This design was run with a modified .lib file in place of the original IHP SG13G2 PDK's. Gate delays, capacitances and power were changed (see the excerpt below), so these are not the results of the original IHP SG13G2. The PDK's .lef, .gds and wire RC files are unchanged.

==> src/rtl/console_pkg.sv <==
// Shared constants, state encoding and address helper for the text console.
// Geometry matches the 80x60 text-mode video block.
package console_pkg;

    localparam int COLS   = 80;
    localparam int ROWS   = 60;
    localparam int ADDR_W = 13;
    localparam int CELLS  = COLS * ROWS;

    localparam logic [7:0] BLANK = 8'h20;
    localparam logic [7:0] CH_CR = 8'h0D;
    localparam logic [7:0] CH_LF = 8'h0A;
    localparam logic [7:0] CH_BS = 8'h08;
    localparam logic [7:0] CH_FF = 8'h0C;

    localparam logic [6:0] LAST_COL = 7'(COLS - 1);
    localparam logic [5:0] LAST_ROW = 6'(ROWS - 1);

    localparam logic [ADDR_W-1:0] ROW_STEP  = ADDR_W'(COLS);
    localparam logic [ADDR_W-1:0] LAST_CELL = ADDR_W'(CELLS - 1);
    localparam logic [ADDR_W-1:0] LAST_SRC  = ADDR_W'(CELLS - COLS - 1);
    localparam logic [ADDR_W-1:0] FILL_BASE = ADDR_W'(CELLS - COLS);

    typedef enum logic [2:0] {
        INIT_CLR,
        IDLE,
        WRITE,
        S_RD,
        S_CAP,
        S_WR,
        S_FILL,
        CLEAR
    } state_t;

    // row*80 as two shifts keeps this a pair of adders
    function automatic logic [ADDR_W-1:0] cell_addr(
        input logic [5:0] row,
        input logic [6:0] col
    );
        logic [ADDR_W-1:0] r;
        r = ADDR_W'(row);
        return (r << 6) + (r << 4) + ADDR_W'(col);
    endfunction

endpackage

==> src/rtl/text_console.sv <==
// Character-stream terminal engine feeding the text-mode video RAM.
// One FSM owns the bus: cell writes, scroll copy/fill and full clears.
module text_console
    import console_pkg::*;
(
    input  logic              clk_25mhz,
    input  logic              rst_i,
    input  logic [7:0]        char_i,
    input  logic              char_valid_i,
    output logic              char_ready_o,
    output logic [ADDR_W-1:0] adr_o,
    output logic [31:0]       dat_o,
    output logic [3:0]        sel_o,
    output logic              we_o,
    output logic              stb_o,
    input  logic              ack_i,
    input  logic [31:0]       dat_i,
    output logic [6:0]        cursor_col_o,
    output logic [5:0]        cursor_row_o,
    output logic              busy_o
);

    state_t            state;
    logic [ADDR_W-1:0] cnt;
    logic [ADDR_W-1:0] adr;
    logic [7:0]        dat;
    logic [6:0]        col;
    logic [5:0]        row;
    logic              stb;
    logic              we;
    logic              unused_dat;

    assign unused_dat   = ^dat_i[31:8];
    assign adr_o        = adr;
    assign dat_o        = {24'h0, dat};
    assign sel_o        = stb ? 4'b0001 : 4'b0000;
    assign we_o         = we;
    assign stb_o        = stb;
    assign cursor_col_o = col;
    assign cursor_row_o = row;
    assign busy_o       = (state != IDLE);
    assign char_ready_o = (state == IDLE);

    always_ff @(posedge clk_25mhz or negedge rst_i) begin
        if (!rst_i) begin
            state <= INIT_CLR;
            cnt   <= '0;
            adr   <= '0;
            dat   <= '0;
            col   <= '0;
            row   <= '0;
            stb   <= 1'b0;
            we    <= 1'b0;
        end else begin
            unique case (state)
                INIT_CLR, CLEAR: begin
                    if (!stb) begin
                        stb <= 1'b1;
                        we  <= 1'b1;
                        adr <= cnt;
                        dat <= BLANK;
                    end else if (ack_i) begin
                        if (cnt == LAST_CELL) begin
                            stb   <= 1'b0;
                            we    <= 1'b0;
                            cnt   <= '0;
                            col   <= '0;
                            row   <= '0;
                            state <= IDLE;
                        end else begin
                            cnt <= cnt + 1'b1;
                            adr <= cnt + 1'b1;
                        end
                    end
                end
                IDLE: begin
                    if (char_valid_i) begin
                        case (char_i)
                            CH_CR: col <= '0;
                            CH_LF: begin
                                col <= '0;
                                if (row != LAST_ROW) begin
                                    row <= row + 1'b1;
                                end else begin
                                    state <= S_RD;
                                    cnt   <= '0;
                                    stb   <= 1'b1;
                                    we    <= 1'b0;
                                    adr   <= ROW_STEP;
                                end
                            end
                            CH_BS: if (col != '0) col <= col - 1'b1;
                            CH_FF: begin
                                state <= CLEAR;
                                cnt   <= '0;
                                stb   <= 1'b1;
                                we    <= 1'b1;
                                adr   <= '0;
                                dat   <= BLANK;
                            end
                            default: begin
                                state <= WRITE;
                                stb   <= 1'b1;
                                we    <= 1'b1;
                                adr   <= cell_addr(row, col);
                                dat   <= char_i;
                            end
                        endcase
                    end
                end
                WRITE: begin
                    if (ack_i) begin
                        stb <= 1'b0;
                        we  <= 1'b0;
                        if (col != LAST_COL) begin
                            col   <= col + 1'b1;
                            state <= IDLE;
                        end else if (row != LAST_ROW) begin
                            col   <= '0;
                            row   <= row + 1'b1;
                            state <= IDLE;
                        end else begin
                            col   <= '0;
                            state <= S_RD;
                            cnt   <= '0;
                            stb   <= 1'b1;
                            adr   <= ROW_STEP;
                        end
                    end
                end
                S_RD: begin
                    if (ack_i) begin
                        stb   <= 1'b0;
                        state <= S_CAP;
                    end
                end
                // read data lands one cycle after the acked read
                S_CAP: begin
                    stb   <= 1'b1;
                    we    <= 1'b1;
                    adr   <= cnt;
                    dat   <= dat_i[7:0];
                    state <= S_WR;
                end
                S_WR: begin
                    if (ack_i) begin
                        if (cnt == LAST_SRC) begin
                            cnt   <= FILL_BASE;
                            adr   <= FILL_BASE;
                            dat   <= BLANK;
                            state <= S_FILL;
                        end else begin
                            cnt   <= cnt + 1'b1;
                            adr   <= cnt + 1'b1 + ROW_STEP;
                            we    <= 1'b0;
                            state <= S_RD;
                        end
                    end
                end
                S_FILL: begin
                    if (ack_i) begin
                        if (cnt == LAST_CELL) begin
                            stb   <= 1'b0;
                            we    <= 1'b0;
                            cnt   <= '0;
                            state <= IDLE;
                        end else begin
                            cnt <= cnt + 1'b1;
                            adr <= cnt + 1'b1;
                        end
                    end
                end
                default: state <= IDLE;
            endcase
        end
    end

endmodule

==> config.mk <==
export PLATFORM = ihp-sg13g2
export DESIGN_NAME = text_console
export DESIGN_NICKNAME = d
export VERILOG_FILES = /design/src/rtl/console_pkg.sv /design/src/rtl/text_console.sv
export SDC_FILE = /design/constraint.sdc
export NUM_CORES = 1
export LEC_CHECK = 0
export BUFFER_PORTS_ARGS = -buffer_cell sg13g2_buf_2
export CAP_MARGIN = 20
export CORE_MARGIN = 20
export CORE_UTILIZATION = 30
export CTS_CLUSTER_SIZE = 8
export DETAILED_ROUTE_END_ITERATION = 7
export LIB_FILES = /design/modified/sg13g2_stdcell_typ_1p20V_25C.lib
export PLACE_DENSITY = 0.49
export SLEW_MARGIN = 20
export SYNTH_ARGS = -nofsm -noshare
export SYNTH_HDL_FRONTEND = slang
export SYNTH_SLANG_ARGS = --single-unit
==> constraint.sdc <==
create_clock -name clk_25mhz -period 1.9 [get_ports clk_25mhz]
set_input_delay 0.19 -clock clk_25mhz [delete_from_list [all_inputs] [get_ports clk_25mhz]]
set_output_delay 0.19 -clock clk_25mhz [all_outputs]
set_load 0.02 [all_outputs]
==> ihp-sg13g2_excerpts/config.mk <==
# From ihp-sg13g2/config.mk (excerpt)
# A value set with ?= is a default, which the design's own settings replace.
export DONT_USE_CELLS += \
sg13g2_lgcp_1 \
sg13g2_sighold \
sg13g2_slgcp_1 \
sg13g2_dfrbp_2
export CORE_MARGIN ?= 17.5
export PLACE_DENSITY ?= 0.65
export MIN_ROUTING_LAYER    ?= Metal2
export MAX_ROUTING_LAYER    ?= Metal5
==> ihp-sg13g2_excerpts/tech.lef <==
# From ihp-sg13g2/lef/sg13g2_tech.lef (excerpt)
LAYER Metal1
  TYPE ROUTING ;
  DIRECTION HORIZONTAL ;
  PITCH 0.42 ;
  WIDTH 0.16 ;
END Metal1
LAYER Metal2
  TYPE ROUTING ;
  DIRECTION VERTICAL ;
  PITCH 0.48 ;
  WIDTH 0.20 ;
END Metal2
LAYER Metal3
  TYPE ROUTING ;
  DIRECTION HORIZONTAL ;
  PITCH 0.42 ;
  WIDTH 0.20 ;
END Metal3
LAYER Metal4
  TYPE ROUTING ;
  DIRECTION VERTICAL ;
  PITCH 0.48 ;
  WIDTH 0.20 ;
END Metal4
LAYER Metal5
  TYPE ROUTING ;
  DIRECTION HORIZONTAL ;
  PITCH 0.42 ;
  WIDTH 0.20 ;
END Metal5
# From ihp-sg13g2/lef/sg13g2_stdcell.lef (excerpt)
SITE CoreSite
  CLASS CORE ;
  SIZE 0.48 BY 3.78 ;
END CoreSite
==> ihp-sg13g2_excerpts/setRC.tcl <==
# From ihp-sg13g2/setRC.tcl (excerpt)
# Resistance in kohm and capacitance in pF, per um of wire. Final timing uses extracted values instead.
set_layer_rc -layer Metal2 -resistance 2.53519E-03 -capacitance 1.69121E-04
set_layer_rc -layer Metal3 -resistance 1.54329E-03 -capacitance 1.82832E-04
set_layer_rc -layer Metal4 -resistance 6.31424E-04 -capacitance 1.66454E-04
set_layer_rc -layer Metal5 -resistance 6.84051E-04 -capacitance 8.57431E-05
set_wire_rc -signal -resistance 2.07259E-03 -capacitance 1.73072E-04
set_wire_rc -clock -resistance 2.48603E-03 -capacitance 1.44812E-04
==> ihp-sg13g2_excerpts/modified/cells.lib <==
/* Modified .lib (not the original IHP SG13G2 values) */
/* An excerpt, not the whole library; the values are the modified ones that the flow read. Cells:
   for some kinds of gate, the type with the most total area after synthesis. Some cells of the
   worst setup path after synthesis are included. Some of that path's arcs have their delay table,
   with only the index points near the path's slews and loads. Where several tables fit an arc's
   edges, the slowest sets its delay; tables that set no delay on this path are left out. Further
   tables are examples, with their first few index points only. Everything else is left out. */
/* /design/modified/sg13g2_stdcell_typ_1p20V_25C.lib (modified) */
library (sg13g2_stdcell_typ_1p20V_25C) {
  delay_model : table_lookup;
  capacitive_load_unit (1,pf);
  leakage_power_unit : "1pW";
  time_unit : "1ns";
  voltage_unit : "1V";
  input_threshold_pct_fall : 50;
  input_threshold_pct_rise : 50;
  nom_voltage : 1.2;
  output_threshold_pct_fall : 50;
  output_threshold_pct_rise : 50;
  slew_lower_threshold_pct_fall : 20;
  slew_lower_threshold_pct_rise : 20;
  slew_upper_threshold_pct_fall : 80;
  slew_upper_threshold_pct_rise : 80;
  power_lut_template (POWER_7x7ds1) {
    variable_1 : input_transition_time;
    variable_2 : total_output_net_capacitance;
  }
  lu_table_template (TIMING_DELAY_7x7ds1) {
    variable_1 : input_net_transition;
    variable_2 : total_output_net_capacitance;
  }
  power_lut_template (passive_POWER_7x1ds1) {
    variable_1 : input_transition_time;
  }
  cell (sg13g2_a21oi_1) {
    area : 9.072;
    cell_leakage_power : 90.4368;
    pin (Y) {
      direction : "output";
      function : "!((A1*A2)+B1)";
    }
    pin (A1) {
      direction : "input";
      capacitance : 0.00226044;
      rise_capacitance : 0.00223944;
      fall_capacitance : 0.00228144;
    }
    pin (A2) {
      direction : "input";
      capacitance : 0.00228712;
      rise_capacitance : 0.00232187;
      fall_capacitance : 0.00225237;
    }
    pin (B1) {
      direction : "input";
      capacitance : 0.00215872;
      rise_capacitance : 0.0022116;
      fall_capacitance : 0.00210584;
    }
  }
  cell (sg13g2_a22oi_1) {
    area : 10.8486;
    pin (Y) {
      direction : "output";
      function : "!((A1*A2)+(B1*B2))";
      timing () {
        related_pin : "A2";
        timing_sense : negative_unate;
        timing_type : combinational;
        when : "(A1 * B1)";
        cell_rise (TIMING_DELAY_7x7ds1) {
          index_1 ("0.0186, 0.0966");
          index_2 ("0.001, 0.0234");
          values ( \
            "0.0601636, 0.188327", \
            "0.0896085, 0.221432" \
          );
        }
      }
    }
    pin (A1) {
      direction : "input";
      capacitance : 0.00232771;
      rise_capacitance : 0.00231043;
      fall_capacitance : 0.00234499;
    }
    pin (A2) {
      direction : "input";
      capacitance : 0.00232177;
      rise_capacitance : 0.0023603;
      fall_capacitance : 0.00228325;
    }
    pin (B1) {
      direction : "input";
      capacitance : 0.0022784;
      rise_capacitance : 0.00238129;
      fall_capacitance : 0.00217553;
    }
    pin (B2) {
      direction : "input";
      capacitance : 0.00226154;
      rise_capacitance : 0.00230909;
      fall_capacitance : 0.002214;
    }
  }
  cell (sg13g2_and2_1) {
    area : 9.072;
    cell_leakage_power : 163.756;
    pin (X) {
      direction : "output";
      function : "(A*B)";
    }
    pin (A) {
      direction : "input";
      capacitance : 0.0019832;
      rise_capacitance : 0.00198461;
      fall_capacitance : 0.00198178;
    }
    pin (B) {
      direction : "input";
      capacitance : 0.00197817;
      rise_capacitance : 0.00201981;
      fall_capacitance : 0.00193654;
    }
  }
  cell (sg13g2_and3_2) {
    area : 12.7008;
    pin (X) {
      direction : "output";
      function : "(A*B*C)";
      timing () {
        related_pin : "B";
        timing_sense : positive_unate;
        timing_type : combinational;
        cell_rise (TIMING_DELAY_7x7ds1) {
          index_1 ("0.0186, 0.0966, 0.174");
          index_2 ("0.001, 0.0468");
          values ( \
            "0.108985, 0.18904", \
            "0.138226, 0.218638", \
            "0.161531, 0.243268" \
          );
        }
      }
    }
    pin (A) {
      direction : "input";
      capacitance : 0.00199248;
      rise_capacitance : 0.00198957;
      fall_capacitance : 0.00199539;
    }
    pin (B) {
      direction : "input";
      capacitance : 0.00196869;
      rise_capacitance : 0.00200525;
      fall_capacitance : 0.00193213;
    }
    pin (C) {
      direction : "input";
      capacitance : 0.00197172;
      rise_capacitance : 0.00201705;
      fall_capacitance : 0.00192638;
    }
  }
  cell (sg13g2_buf_1) {
    area : 7.2576;
    cell_leakage_power : 89.3568;
    pin (X) {
      direction : "output";
      function : "A";
      timing () {
        related_pin : "A";
        timing_sense : positive_unate;
        timing_type : combinational;
        cell_fall (TIMING_DELAY_7x7ds1) {
          index_1 ("0.0186, 0.0966");
          index_2 ("0.001, 0.0234, 0.039");
          values ( \
            "0.0447936, 0.0917073, 0.121358", \
            "0.0726591, 0.120816, 0.150522" \
          );
        }
      }
      internal_power () {
        related_pin : "A";
        rise_power (POWER_7x7ds1) {
          index_1 ("0.0186, 0.0966, 0.174");
          index_2 ("0.001, 0.0234, 0.039");
          values ( \
            "0.00674302, 0.00722682, 0.00721439", \
            "0.0064228, 0.00681935, 0.00690997", \
            "0.00646763, 0.00675853, 0.0067687" \
          );
        }
      }
    }
    pin (A) {
      direction : "input";
      capacitance : 0.00167491;
      rise_capacitance : 0.00169662;
      fall_capacitance : 0.0016532;
    }
  }
  cell (sg13g2_dfrbpq_1) {
    area : 48.9888;
    cell_leakage_power : 689.197;
    pin (Q) {
      direction : "output";
      function : "IQ";
      timing () {
        related_pin : "CLK";
        timing_sense : non_unate;
        timing_type : rising_edge;
        cell_rise (TIMING_DELAY_7x7ds1) {
          index_1 ("0.0186, 0.0966");
          index_2 ("0.001, 0.0234");
          values ( \
            "0.12036, 0.170598", \
            "0.14929, 0.199971" \
          );
        }
      }
    }
    pin (CLK) {
      direction : "input";
      capacitance : 0.00249271;
      rise_capacitance : 0.00267242;
      fall_capacitance : 0.00228306;
      internal_power () {
        rise_power (passive_POWER_7x1ds1) {
          index_1 ("0.0186, 0.0966, 0.174");
          values ( \
            "0.0163493, 0.0157775, 0.0158166" \
          );
        }
      }
    }
    pin (D) {
      direction : "input";
      capacitance : 0.00127766;
      rise_capacitance : 0.00126858;
      fall_capacitance : 0.00128675;
    }
    pin (RESET_B) {
      direction : "input";
      capacitance : 0.00457799;
      rise_capacitance : 0.00458693;
      fall_capacitance : 0.00457054;
    }
    ff (IQ,IQN) {
      clear : "RESET_B'";
      clocked_on : "CLK";
      next_state : "D";
    }
  }
  cell (sg13g2_inv_1) {
    area : 5.4432;
    cell_leakage_power : 68.0435;
    pin (Y) {
      direction : "output";
      function : "!(A)";
      timing () {
        related_pin : "A";
        timing_sense : negative_unate;
        timing_type : combinational;
        cell_rise (TIMING_DELAY_7x7ds1) {
          index_1 ("0.0186, 0.0966");
          index_2 ("0.001, 0.0234, 0.039");
          values ( \
            "0.0215929, 0.0891417, 0.134544", \
            "0.0418251, 0.133748, 0.180959" \
          );
        }
      }
    }
    pin (A) {
      direction : "input";
      capacitance : 0.00252336;
      rise_capacitance : 0.0025689;
      fall_capacitance : 0.00247782;
    }
  }
  cell (sg13g2_mux2_1) {
    area : 18.144;
    cell_leakage_power : 275.9;
    pin (X) {
      direction : "output";
      function : "(!S*A0)+(S*A1)";
      timing () {
        related_pin : "A0";
        timing_sense : positive_unate;
        timing_type : combinational;
        cell_rise (TIMING_DELAY_7x7ds1) {
          index_1 ("0.0186, 0.0966, 0.174");
          index_2 ("0.001, 0.0234, 0.039");
          values ( \
            "0.0832059, 0.157582, 0.204333", \
            "0.120608, 0.195335, 0.242187", \
            "0.14606, 0.221728, 0.26873" \
          );
        }
      }
    }
    pin (A0) {
      direction : "input";
      capacitance : 0.00247469;
      rise_capacitance : 0.00251248;
      fall_capacitance : 0.00243689;
    }
    pin (A1) {
      direction : "input";
      capacitance : 0.0025673;
      rise_capacitance : 0.00260494;
      fall_capacitance : 0.00252966;
    }
    pin (S) {
      direction : "input";
      capacitance : 0.00449478;
      rise_capacitance : 0.00453597;
      fall_capacitance : 0.00445359;
    }
  }
  cell (sg13g2_nand2_1) {
    area : 7.2576;
    cell_leakage_power : 79.6207;
    pin (Y) {
      direction : "output";
      function : "!(A*B)";
    }
    pin (A) {
      direction : "input";
      capacitance : 0.00317452;
      rise_capacitance : 0.0032204;
      fall_capacitance : 0.00312864;
    }
    pin (B) {
      direction : "input";
      capacitance : 0.00327593;
      rise_capacitance : 0.00340563;
      fall_capacitance : 0.00314622;
    }
  }
  cell (sg13g2_nand4_1) {
    area : 10.8864;
    pin (Y) {
      direction : "output";
      function : "!(A*B*C*D)";
      timing () {
        related_pin : "C";
        timing_sense : negative_unate;
        timing_type : combinational;
        cell_fall (TIMING_DELAY_7x7ds1) {
          index_1 ("0.0186, 0.0966, 0.174");
          index_2 ("0.001, 0.0234, 0.039");
          values ( \
            "0.0760221, 0.246829, 0.364436", \
            "0.100646, 0.275618, 0.393625", \
            "0.117852, 0.300643, 0.419316" \
          );
        }
      }
    }
    pin (A) {
      direction : "input";
      capacitance : 0.00315813;
      rise_capacitance : 0.00319272;
      fall_capacitance : 0.00312354;
    }
    pin (B) {
      direction : "input";
      capacitance : 0.00331137;
      rise_capacitance : 0.00341768;
      fall_capacitance : 0.00320506;
    }
    pin (C) {
      direction : "input";
      capacitance : 0.00333198;
      rise_capacitance : 0.00345226;
      fall_capacitance : 0.00321169;
    }
    pin (D) {
      direction : "input";
      capacitance : 0.00329927;
      rise_capacitance : 0.0034334;
      fall_capacitance : 0.00316516;
    }
  }
  cell (sg13g2_nor2_1) {
    area : 7.2576;
    cell_leakage_power : 82.9235;
    pin (Y) {
      direction : "output";
      function : "!(A+B)";
      timing () {
        related_pin : "A";
        timing_sense : negative_unate;
        timing_type : combinational;
        cell_rise (TIMING_DELAY_7x7ds1) {
          index_1 ("0.0186, 0.0966");
          index_2 ("0.001, 0.0234");
          values ( \
            "0.0302025, 0.1245", \
            "0.0472396, 0.146909" \
          );
        }
      }
    }
    pin (A) {
      direction : "input";
      capacitance : 0.00273661;
      rise_capacitance : 0.00271096;
      fall_capacitance : 0.00276226;
    }
    pin (B) {
      direction : "input";
      capacitance : 0.00262715;
      rise_capacitance : 0.00269349;
      fall_capacitance : 0.00256081;
    }
  }
  cell (sg13g2_o21ai_1) {
    area : 9.072;
    cell_leakage_power : 103.845;
    pin (Y) {
      direction : "output";
      function : "!((A1+A2)*B1)";
      timing () {
        related_pin : "B1";
        timing_sense : negative_unate;
        timing_type : combinational;
        when : "(!A1 * A2)";
        cell_fall (TIMING_DELAY_7x7ds1) {
          index_1 ("0.0186, 0.0966, 0.174");
          index_2 ("0.001, 0.0234");
          values ( \
            "0.0418295, 0.171827", \
            "0.0703066, 0.22592", \
            "0.0854284, 0.272161" \
          );
        }
      }
      internal_power () {
        related_pin : "B1";
        rise_power (POWER_7x7ds1) {
          index_1 ("0.0186, 0.0966, 0.174");
          index_2 ("0.001, 0.0234, 0.039");
          values ( \
            "0.00252016, 0.0032844, 0.00327306", \
            "0.00229194, 0.00293317, 0.00299116", \
            "0.00251259, 0.00271791, 0.00292082" \
          );
        }
      }
    }
    pin (A1) {
      direction : "input";
      capacitance : 0.0032704;
      rise_capacitance : 0.00336025;
      fall_capacitance : 0.00318055;
    }
    pin (A2) {
      direction : "input";
      capacitance : 0.00324038;
      rise_capacitance : 0.00342171;
      fall_capacitance : 0.00305905;
    }
    pin (B1) {
      direction : "input";
      capacitance : 0.00311334;
      rise_capacitance : 0.00320063;
      fall_capacitance : 0.00302605;
    }
  }
  cell (sg13g2_or2_1) {
    area : 9.072;
    cell_leakage_power : 141.321;
    pin (X) {
      direction : "output";
      function : "(A+B)";
    }
    pin (A) {
      direction : "input";
      capacitance : 0.00182687;
      rise_capacitance : 0.00181988;
      fall_capacitance : 0.00183386;
    }
    pin (B) {
      direction : "input";
      capacitance : 0.00169987;
      rise_capacitance : 0.00173823;
      fall_capacitance : 0.0016615;
    }
  }
  cell (sg13g2_or4_1) {
    area : 14.5152;
    pin (X) {
      direction : "output";
      function : "(A+B+C+D)";
      timing () {
        related_pin : "D";
        timing_sense : positive_unate;
        timing_type : combinational;
        cell_fall (TIMING_DELAY_7x7ds1) {
          index_1 ("0.0966, 0.174, 0.3294");
          index_2 ("0.001, 0.0234, 0.039");
          values ( \
            "0.149918, 0.228287, 0.265651", \
            "0.171493, 0.250221, 0.28786", \
            "0.20589, 0.286033, 0.32393" \
          );
        }
      }
    }
    pin (A) {
      direction : "input";
      capacitance : 0.00191501;
      rise_capacitance : 0.00192475;
      fall_capacitance : 0.00190526;
    }
    pin (B) {
      direction : "input";
      capacitance : 0.00184789;
      rise_capacitance : 0.00187387;
      fall_capacitance : 0.00182192;
    }
    pin (C) {
      direction : "input";
      capacitance : 0.00182365;
      rise_capacitance : 0.00186137;
      fall_capacitance : 0.00178593;
    }
    pin (D) {
      direction : "input";
      capacitance : 0.00176289;
      rise_capacitance : 0.00184006;
      fall_capacitance : 0.00168573;
    }
  }
  cell (sg13g2_tielo) {
    area : 7.2576;
    cell_leakage_power : 97.7631;
    pin (L_LO) {
      direction : "output";
      function : "0";
    }
  }
  cell (sg13g2_xnor2_1) {
    area : 14.5152;
    cell_leakage_power : 276.569;
    pin (Y) {
      direction : "output";
      function : "!(A^B)";
      timing () {
        related_pin : "A";
        timing_sense : non_unate;
        timing_type : combinational;
        cell_rise (TIMING_DELAY_7x7ds1) {
          index_1 ("0.0186, 0.0966");
          index_2 ("0.001, 0.0234");
          values ( \
            "0.0467806, 0.160317", \
            "0.0704665, 0.187981" \
          );
        }
      }
    }
    pin (A) {
      direction : "input";
      capacitance : 0.00449743;
      rise_capacitance : 0.00452398;
      fall_capacitance : 0.00447088;
    }
    pin (B) {
      direction : "input";
      capacitance : 0.00407065;
      rise_capacitance : 0.00408769;
      fall_capacitance : 0.00405361;
    }
  }
}
Results with the modified .lib:
Cells and area after synthesis, for the excerpt's cell types

Instances and area:

| cell                          | count | area (um2) |
|---|---|---|
| dfrbpq_1                      | 52    | 2547.4 |
| o21ai_1                       | 83    | 753.0 |
| buf_1                         | 86    | 624.2 |
| a21oi_1                       | 67    | 607.8 |
| nand2_1                       | 69    | 500.8 |
| a22oi_1                       | 35    | 379.7 |
| nor2_1                        | 43    | 312.1 |
| inv_1                         | 40    | 217.7 |
| xnor2_1                       | 14    | 203.2 |
| and2_1                        | 19    | 172.4 |
| mux2_1                        | 8     | 145.2 |
| nand4_1                       | 8     | 87.1 |
| or2_1                         | 7     | 63.5 |
| or4_1                         | 1     | 14.5 |
| and3_2                        | 1     | 12.7 |
| tielo                         | 1     | 7.3 |
| types not in the excerpt (17) | 139   | 1569.5 |
| total                         | 673   | 8217.9 |

Slew, load and delay along the worst setup path after synthesis

OpenSTA, ideal clock, no wires.

Kind: flip-flop to flip-flop
Clock arrival at the launching flip-flop: 0.0000 ns

Arc by arc:

| cell     | timing arc | transitions  | slew at the input (ns) | fanout | load (pF) | cell delay (ns) |
|---|---|---|---|---|---|---|
| dfrbpq_1 | CLK -> Q   | rise -> rise | 0.0000                 | 2      | 0.0220    | 0.1604 |
| buf_2    | A -> X     | rise -> rise | 0.0752                 | 8      | 0.0221    | 0.0985 |
| nand4_1  | C -> Y     | rise -> fall | 0.0489                 | 5      | 0.0110    | 0.1625 |
| or4_1    | D -> X     | fall -> fall | 0.1526                 | 1      | 0.0016    | 0.1678 |
| buf_1    | A -> X     | fall -> fall | 0.0352                 | 3      | 0.0093    | 0.0681 |
| o21ai_1  | A2 -> Y    | fall -> rise | 0.0330                 | 2      | 0.0054    | 0.1307 |
| and3_2   | B -> X     | rise -> rise | 0.1269                 | 3      | 0.0100    | 0.1633 |
| nand3b_1 | B -> Y     | rise -> fall | 0.0437                 | 2      | 0.0036    | 0.0771 |
| buf_1    | A -> X     | fall -> fall | 0.0573                 | 10     | 0.0306    | 0.1199 |
| a22oi_1  | A2 -> Y    | fall -> rise | 0.0863                 | 1      | 0.0032    | 0.0986 |
| o21ai_1  | B1 -> Y    | rise -> fall | 0.0701                 | 1      | 0.0013    | 0.0625 |

Data arrival time: 1.3093 ns
Data required time: 1.8031 ns
Path slack: 0.4938 ns

Results with the modified .lib:
==> flow_metrics.env <==
export IMPL_drt_iter0_markers=337
export IMPL_critPathLaunchType="flip-flop"
export IMPL_power_density_nw_per_um2=778.7
export IMPL_wl_per_cell_um=28.25
export IMPL_seq_area_frac_synth_pct=31.00
export IMPL_clk_path_buf_depth=2
export IMPL_antenna_cells=0
export IMPL_fill_cells=1861
export IMPL_leakagePower_nw=1845
export IMPL_clock_sinks=52
export IMPL_arrival_ns=1.67
export IMPL_drv_fanout=0
export IMPL_finalNetCount=786
export IMPL_slew_violations=0
export IMPL_yosysWarnings=1
export IMPL_syn_instance_count=673
export IMPL_hold_start="dat[0]$_DFFE_PN0P_"
export IMPL_critPathMaxFanout=6
export IMPL_routed_via_density=6.626
export IMPL_final_common_cell="o21ai_1"
export IMPL_place_inst=731
export IMPL_crit_type="flip-flop to flip-flop"
export IMPL_track_usage_pct=6.833
export IMPL_grt_first_pass_wirelength_um=32950
export IMPL_drcViolationCount=0
export IMPL_root_buffer="buf_8"
export IMPL_hold_viol=0
export IMPL_rows=43
export IMPL_holdPathStages=2
export IMPL_hpwl_um=17030
export IMPL_dieArea_um2=42240
export IMPL_setup_ws_ns=0.2854
export IMPL_startpoint="cursor_col_o[1]$_DFFE_PN0P_"
export IMPL_timing_setup_tns_ns=0
export IMPL_start_util_pct=30.62
export IMPL_synth_seq_cells=52
export IMPL_status="completed"
export IMPL_chipWidth_um=205.5
export IMPL_min_period_over_period_pct=84.98
export IMPL_antenna_found_initial=0
export IMPL_grt_pass1_vias=5014
export IMPL_htree_levels=3
export IMPL_cap_viol_max_count=0
export IMPL_io_buffers=58
export IMPL_cts_resized=0
export IMPL_grt_max_degree=9
export IMPL_postRouteAntennaNets=0
export IMPL_tightestPinTransition_ns=0.4147
export IMPL_io_pins=110
export IMPL_cts_tree="done"
export IMPL_drive_gt1_share_pct=9.677
export IMPL_vias=4930
export IMPL_coreArea_um2=26840
export IMPL_clock_skew_ns=0.004754
export IMPL_clock_latency_ns=0.15
export IMPL_vdd_drop_max_mv=10.13
export IMPL_tap_cells=0
export IMPL_cts_buffers=9
export IMPL_cp_required_ns=1.96
export IMPL_cts_hold_buf=0
export IMPL_layoutNonFillerInstCount=744
export IMPL_ff2ff_path_depth=7
export IMPL_clock_fmax_mhz=619.4
export IMPL_fin_util_pct=33.34
export IMPL_dr_pass1_iters=5
export IMPL_pre_cts_ws_ns=0.2638
export IMPL_final_cell_mix="83 x o21ai_1, 69 x nand2_1, 67 x a21oi_1"
export IMPL_clkSlewWorstSetupHoldPaths_ns=0.03
export IMPL_rsz0062_at_grt="false"
export IMPL_holdCritPathClass="flip-flop to flip-flop"
export IMPL_endpoint_kind="flip-flop"
export IMPL_area_delta_synth_final_pct=8.874
export IMPL_syn_area_um2=8219
export IMPL_avgSynthCellArea_um2=12.21
export IMPL_finalCriticalPeriod_ns=1.615
export IMPL_post_cts_setup_buffers=0
export IMPL_overflow=0
export IMPL_rr_startpoint="cursor_col_o[1]$_DFFE_PN0P_"
export IMPL_place_congestion=0.5537
export IMPL_synth_flop_cell="dfrbpq_1"
export IMPL_synth_cell_types=33
export IMPL_die_h_um=205.5
export IMPL_relSlewSlack_pct=83.46
export IMPL_wl_um=21020
export IMPL_setup_violations=0
[power breakdown]
| group | switching (mW) | internal [mW] |
|---|---|---|
| clock network | 0.268 | 0.418 |
| registers | 0.215 | 2.99 |
| logic | 1.78 | 1.29 |
| total | 2.27 | 4.70 |
[flip-flops by register name, indices dropped and copies added (netlist names)]
signal        flops
dat               8
cursor_col_o      7
cnt              13
adr_o            13
stb_o             1
we_o              1
state             3
cursor_row_o      6
[cell type report]
cell class | instances | area [um^2] | share of cell area (%)
Sequential cell | 52 | 2547 | 28.47
Clock buffer | 9 | 212.3 | 2.372
Timing Repair Buffer | 126 | 1023 | 11.44
Clock inverter | 4 | 21.77 | 0.2433
Tie cell | 27 | 196.0 | 2.190
Inverter | 40 | 217.7 | 2.433
Multi-Input combinational cell | 486 | 4730 | 52.86
[worst paths after layout]
path	to	slack, ns
max	adr_o[7]$_DFFE_PN0P_	0.29
min	dat[0]$_DFFE_PN0P_	0.22
max reg2reg	adr_o[7]$_DFFE_PN0P_	0.29
min reg2reg	dat[0]$_DFFE_PN0P_	0.22
max in group asynchronous	cursor_row_o[4]$_DFFE_PN0P_	1.24
min in group asynchronous	dat[5]$_DFFE_PN0P_	0.23
[logic make-up after synthesis]
group | count (synthesis) | synth area share, %
and+or+nand+nor | 244 | 25.94
AOI/OAI and AO/OA | 215 | 26.19
buffers and inverters | 134 | 11.37
DFF | 52 | 31.00
xor gates and xnor gates | 18 | 3.179
muxes | 9 | 2.230
other | 1 | 0.08831
[routing by layer]
metal | global-route usage, % | vias up | wire length, um
Metal2 | 15.85 | 2297 | 9704
Metal3 | 11.68 | 155 | 10280
Metal1 | - | 2476 | -
Metal5 | 0 | - | 15
Metal4 | 0.2771 | 2 | 1024
[metrics by stage]
step                      power, mW  cell area (um^2)  hold slack [ns]
final                         6.968              8949           0.2218
after global placement        6.276              8715           0.2191
after global routing          7.438              8949           0.2214
after CTS                     6.997              8949           0.2134
after floorplan               5.366              8408           0.2506
after detailed placement      6.299              8715           0.2196
[synthesized netlist by cell type (14+ instances only)]
| master | count | share of area (%) |
|---|---|---|
| a21oi_1 | 67 | 7.4 |
| a221oi_1 | 17 | 3.0 |
| a22oi_1 | 35 | 4.6 |
| and2_1 | 19 | 2.1 |
| buf_1 | 86 | 7.6 |
| dfrbpq_1 | 52 | 31 |
| inv_1 | 40 | 2.6 |
| nand2_1 | 69 | 6.1 |
| nand3_1 | 31 | 3.4 |
| nor2_1 | 43 | 3.8 |
| nor3_1 | 22 | 2.4 |
| o21ai_1 | 83 | 9.2 |
| xnor2_1 | 14 | 2.5 |
[critical path, cell delays in order, from the launching register on]
cell and delay (ns):
dfrbpq_1 0.19, nand4_1 0.22, or4_1 0.23, o21ai_1 0.17, and3_2 0.18, nand3b_1 0.28
and2_1 0.14, or3_1 0.13
Note: power is estimated with default switching activity, not from simulation.
